==> src/rtl/fir_sym_pipe.sv <==
// Symmetric-coefficient FIR: folded pre-adders, run-time loadable coefficients,
// fixed four-edge pipeline (taps, pre-add, multiply, sum/scale/saturate).
module fir_sym_pipe #(
    parameter int unsigned DATA_W = 16,
    parameter int unsigned COEF_W = 16,
    parameter int unsigned TAPS   = 9,
    parameter int unsigned SHIFT  = 0,
    localparam int unsigned M     = (TAPS + 1) / 2,
    localparam int unsigned AW    = $clog2(M),
    localparam int unsigned ACC_W = DATA_W + 1 + COEF_W + $clog2(M)
) (
    input  logic                     clk,
    input  logic                     rstN,
    input  logic                     clr,
    input  logic                     in_valid,
    input  logic signed [DATA_W-1:0] x,
    input  logic                     coef_we,
    input  logic [AW-1:0]            coef_addr,
    input  logic signed [COEF_W-1:0] coef_data,
    output logic                     out_valid,
    output logic signed [DATA_W-1:0] y,
    output logic                     sat
);

    localparam int unsigned PW = DATA_W + 1;
    localparam int unsigned MW = PW + COEF_W;

    localparam logic signed [ACC_W-1:0] Y_MAX =
        {{(ACC_W - DATA_W + 1){1'b0}}, {(DATA_W - 1){1'b1}}};
    localparam logic signed [ACC_W-1:0] Y_MIN = ~Y_MAX;

    logic signed [DATA_W-1:0] tap_q  [TAPS];
    logic signed [COEF_W-1:0] coef_q [M];
    logic signed [PW-1:0]     p_d    [M];
    logic signed [PW-1:0]     p_q    [M];
    logic signed [MW-1:0]     m_d    [M];
    logic signed [MW-1:0]     m_q    [M];
    logic signed [ACC_W-1:0]  acc;
    logic signed [ACC_W-1:0]  scaled;
    logic signed [DATA_W-1:0] y_d, y_q;
    logic                     sat_d, sat_q;
    logic [3:0]               vld_q;

    // Delay line only moves on accepted samples, so bubbles leave the window intact.
    always_ff @(posedge clk or negedge rstN) begin
        if (!rstN) begin
            for (int i = 0; i < int'(TAPS); i++) tap_q[i] <= '0;
        end else if (clr) begin
            for (int i = 0; i < int'(TAPS); i++) tap_q[i] <= '0;
        end else if (in_valid) begin
            tap_q[0] <= x;
            for (int i = 1; i < int'(TAPS); i++) tap_q[i] <= tap_q[i-1];
        end
    end

    // Coefficients survive clr; only reset clears them.
    always_ff @(posedge clk or negedge rstN) begin
        if (!rstN) begin
            for (int i = 0; i < int'(M); i++) coef_q[i] <= '0;
        end else if (coef_we && (32'(coef_addr) < M)) begin
            coef_q[coef_addr] <= coef_data;
        end
    end

    for (genvar i = 0; i < int'(M) - 1; i++) begin : g_pre
        assign p_d[i] = PW'(tap_q[i]) + PW'(tap_q[TAPS-1-i]);
    end
    assign p_d[M-1] = PW'(tap_q[M-1]);

    for (genvar i = 0; i < int'(M); i++) begin : g_mul
        assign m_d[i] = MW'(p_q[i]) * MW'(coef_q[i]);
    end

    always_ff @(posedge clk or negedge rstN) begin
        if (!rstN) begin
            for (int i = 0; i < int'(M); i++) begin
                p_q[i] <= '0;
                m_q[i] <= '0;
            end
        end else if (clr) begin
            for (int i = 0; i < int'(M); i++) begin
                p_q[i] <= '0;
                m_q[i] <= '0;
            end
        end else begin
            for (int i = 0; i < int'(M); i++) begin
                p_q[i] <= p_d[i];
                m_q[i] <= m_d[i];
            end
        end
    end

    // ACC_W leaves room for M full-width products, so the sum never wraps.
    always_comb begin
        acc = '0;
        for (int i = 0; i < int'(M); i++) acc = acc + ACC_W'(m_q[i]);
        scaled = acc >>> SHIFT;
        y_d    = scaled[DATA_W-1:0];
        sat_d  = 1'b0;
        if (scaled > Y_MAX) begin
            y_d   = Y_MAX[DATA_W-1:0];
            sat_d = 1'b1;
        end else if (scaled < Y_MIN) begin
            y_d   = Y_MIN[DATA_W-1:0];
            sat_d = 1'b1;
        end
    end

    always_ff @(posedge clk or negedge rstN) begin
        if (!rstN) begin
            y_q   <= '0;
            sat_q <= 1'b0;
            vld_q <= '0;
        end else if (clr) begin
            y_q   <= '0;
            sat_q <= 1'b0;
            vld_q <= '0;
        end else begin
            y_q   <= y_d;
            sat_q <= sat_d;
            vld_q <= {vld_q[2:0], in_valid};
        end
    end

    assign out_valid = vld_q[3];
    assign y         = y_q;
    assign sat       = sat_q;

endmodule

==> config.mk <==
export PLATFORM = ihp-sg13g2
export DESIGN_NAME = fir_sym_pipe
export DESIGN_NICKNAME = d
export VERILOG_FILES = /design/src/rtl/fir_sym_pipe.sv
export SDC_FILE = /design/constraint.sdc
export NUM_CORES = 2
export LEC_CHECK = 0
export BUFFER_PORTS_ARGS = -buffer_cell sg13g2_buf_1
export CAP_MARGIN = 10
export CORE_MARGIN = 20
export CORE_UTILIZATION = 47
export CTS_CLUSTER_SIZE = 5
export DETAILED_ROUTE_END_ITERATION = 8
export PLACE_DENSITY = 0.75
export SLEW_MARGIN = 20
export SYNTH_ARGS = -nofsm -noshare
export SYNTH_HDL_FRONTEND = slang
export SYNTH_SLANG_ARGS = --single-unit
==> constraint.sdc <==
create_clock -name clk -period 4.75 [get_ports clk]
set_input_delay 0.95 -clock clk [delete_from_list [all_inputs] [get_ports clk]]
set_output_delay 0.95 -clock clk [all_outputs]
set_load 0.02 [all_outputs]
==> impl_metrics.sql <==
INSERT INTO impl_metrics (metric_group, metric, value, unit) VALUES
('outcome', 'run_status', 'finished with violations', ''),
('outcome', 'failed_checks', 'max-fanout violations, negative setup slack', ''),
('yosys', 'synth_top_area_cell', 'xnor2_1', ''),
('die', 'starting_utilization_of_the_core_area', '0.474', ''),
('die', 'design.die.area', '393000', 'um^2'),
('critical_path', 'crit_end', 'm_q[64]$_DFF_PN0_', ''),
('timing', 'timing.final.setup_violations', '49', ''),
('placement', 'place_hpwl', '306000', 'um'),
('cells_and_area', 'multi_input_area', '123000', 'um^2'),
('yosys', 'yosysSeqAreaShare', '0.149', ''),
('placement', 'port-buffer-count', '57', ''),
('die', 'floorplan.rows', '154', ''),
('clock_network', 'clkSlewWorstSetupHoldPaths', '0.03', 'ns'),
('die', 'ios', '58', ''),
('cells_and_area', 'ratio_of_cells_with_drive_above_1_in_the_final_layout', '0.0459', ''),
('drt', 'routed_wirelength', '378000', 'um'),
('yosys', 'synth_top_area_frac', '0.223', ''),
('cells_and_area', 'num-fill-cells', '20300', ''),
('power_and_ir_drop', 'leakage', '10900', 'nW'),
('clock_network', 'clk_latency', '0.38', 'ns'),
('power_and_ir_drop', 'clock_power_share', '0.266', ''),
('timing', 'setup_slack', '-0.503', 'ns'),
('critical_path', 'critical_path.endpoint_type', 'register', ''),
('yosys', 'postSynthNetCount', '14400', ''),
('global_routing', 'grt_pass1_wl', '578000', 'um'),
('timing', 'worst_clock_skew', '0.0383', 'ns'),
('power_and_ir_drop', 'total_switching_power', '0.00723', 'W'),
('yosys', 'netlist_instances', '14400', ''),
('clock_network', 'numClockSinks', '493', ''),
('die', 'floorplan.die.height', '627', 'um'),
('placement', 'placed_cells', '15600', ''),
('critical_path', 'timing.critical_path.slowest_stage_cell', 'xor2_1', ''),
('die', 'die_width', '627', 'um'),
('drt', 'drt_drc_violations_left', '0', ''),
('drt', 'routed-via-count', '95900', ''),
('timing', 'final_period_minus_worst_setup_slack', '5.25', 'ns'),
('global_routing', 'grt_max_degree', '17', ''),
('critical_path', 'r2r-start', 'coef_q[18]$_DFFE_PN0P_', ''),
('timing', 'worst_slew_pin_slew', '1.03', 'ns'),
('clock_network', 'cts_hold_repair.buffers', '0', ''),
('critical_path', 'worst-r2r-setup-slack', '-0.50', 'ns'),
('power_and_ir_drop', 'vdd.ir_drop.worst', '8.29', 'mV'),
('drt', 'drt-vias-per-instance', '5.96', ''),
('critical_path', 'ff2ff_path_depth', '43', ''),
('clock_network', 'ctsLongestPathBuffers', '3', ''),
('timing', 'grt_setup_unrepaired', 'true', ''),
('timing', 'total_count_of_hold_check_failures_in_the_final_report', '0', ''),
('power_and_ir_drop', 'power.share.switching', '0.344', ''),
('critical_path', 'r2r_end', 'm_q[64]$_DFF_PN0_', ''),
('yosys', 'yosys_register_bits', '493', ''),
('cells_and_area', 'fin_cells', '16100', ''),
('clock_network', 'cts_tree', 'built', ''),
('clock_network', 'cts_htree_levels', '4', ''),
('critical_path', 'worst-endpoint-arrival', '5.52', 'ns'),
('drt', 'final_antenna_net_count', '0', ''),
('drt', 'first_pass_iters', '5', ''),
('clock_network', 'inserted_clock_buffers', '116', ''),
('critical_path', 'cp_data_required_time', '5.01', 'ns'),
('timing', 'hold_ws', '0.259', 'ns'),
('timing', 'worst_slew_margin_rel', '0.590', ''),
('power_and_ir_drop', 'p_per_area', '117', 'nW/um^2'),
('clock_network', 'cts_root_buf', 'buf_16', ''),
('global_routing', 'grt_util_all_layers', '0.119', ''),
('critical_path', 'worst_setup_path_start_kind', 'register', ''),
('cells_and_area', 'area_delta_synth_final', '11.3', '%'),
('yosys', 'ys.flop_type', 'dfrbpq_1', ''),
('timing', 'timing.fmax', '0.190', 'GHz'),
('timing', 'drv_fanout', '2', ''),
('cells_and_area', 'ff_latch_area', '24200', 'um^2'),
('power_and_ir_drop', 'power.combinational.fraction', '0.417', ''),
('yosys', 'mean_instance_size_in_the_synthesized_netlist', '11.2', 'um^2');
## power groups by stage
stage          clock [W]  sequential [W]  combinational, W
2_1_floorplan          0         0.00640           0.00659
3_3_place_gp           0         0.00669           0.00825
3_5_place_dp           0         0.00669           0.00842
4_1_cts          0.00555         0.00667           0.00855
5_1_grt          0.00574         0.00672           0.00961
6_report         0.00558         0.00668           0.00876
## cells in the final DEF, fill, tap and decap left out, types with 36 or more instances in the layout
cell type and count:
inv_1 413, a21oi_2 69, nand3b_1 36, nor2b_1 236, nand2_2 47, nor2_2 44, nand2_1 2319, nor2_1 1249
xor2_1 698, nor3_1 99, buf_1 2753, buf_2 241, xnor2_1 2493, a21o_1 272, nand3_1 173, a22oi_1 169
and2_1 442, o21ai_1 1378, a21oi_1 922, nand4_1 88, dfrbpq_2 50, buf_8 82, buf_4 37, nand2b_1 479
a221oi_1 99, mux2_1 91, or2_1 398, buf_16 131, dfrbpq_1 443
## critical path, delay by kind of cell (launching register included)
family,cells,cell delay [ns]
xor+xnor,6,0.88
simple gates,11,1.01
flops,1,0.23
compound gates,18,2.06
buf+inv,8,0.96
## final cells by class
cell class | instances | area share
flip-flops and latches | 493 | 0.134
multi-input cells | 11900 | 0.683
repair buffers | 3115 | 0.137
clock inverters | 1 | 0.0000402
inverters | 417 | 0.0126
clock buffers | 129 | 0.0325
diodes | 10 | 0.000302
## stage by stage
| step | total power, W | setup WS, ns | instance area [um^2] | setup TNS, ns |
|---|---|---|---|---|
| after floorplan | 0.0130 | -0.150 | 162000 | -1.93 |
| after global placement | 0.0149 | -0.384 | 170000 | -6.04 |
| after detailed placement | 0.0151 | -0.432 | 170000 | -9.08 |
| after CTS | 0.0208 | -0.398 | 179000 | -3.80 |
| after global routing | 0.0221 | -0.906 | 180000 | -34.63 |
| final | 0.0210 | -0.503 | 180000 | -13.97 |
## layer usage
metal   vias to the layer above  wire length, um  track usage
Metal4                       93            31400       0.0116
Metal5                        -              810     0.000595
Metal2                    42600           186000        0.288
Metal3                     3783           160000        0.185
Metal1                    49400                -            -
## kinds of logic (layout without fill, tap and decap cells)
logic type      Yosys count  after routing  synth area share
compound gates         2910           2910             0.175
xor+xnor               3191           3191             0.286
buf+inv                1984           3662            0.0953
flops                   493            493             0.149
mux                      91             91            0.0102
other cells               0             10                 0
simple gates           5736           5736             0.285
## worst min-delay path by stage
stage | start | to | slack (ns) | cells after the start
after detailed placement | vld_q[0]$_DFF_PN0_ | vld_q[1]$_DFF_PN0_ | 0.25 | 1
after floorplan | vld_q[0]$_DFF_PN0_ | vld_q[1]$_DFF_PN0_ | 0.25 | 1
after CTS | vld_q[1]$_DFF_PN0_ | vld_q[2]$_DFF_PN0_ | 0.26 | 1
final | vld_q[1]$_DFF_PN0_ | vld_q[2]$_DFF_PN0_ | 0.26 | 1
after global placement | vld_q[1]$_DFF_PN0_ | vld_q[2]$_DFF_PN0_ | 0.25 | 1
after global routing | p_d[0]$_DFFE_PN0P_ | p_q[0]$_DFF_PN0_ | 0.23 | 1
## what timing repair did
| item | CTS | global route |
|---|---|---|
| gates cloned | 0 | 0 |
| pin swaps | 205 | 385 |
| resized for setup | 155 | 216 |
| endpoints found under the setup margin | 44 | 74 |
| setup buffers | 334 | 172 |
## flip-flops by register name, indices dropped and copies added, names as in the netlist
signal  cells
sat         1
m_q       164
coef_q     80
p_q        84
y          16
p_d        16
tap_q     128
vld_q       4
No activity file was read; power rests on OpenSTA's default activity.
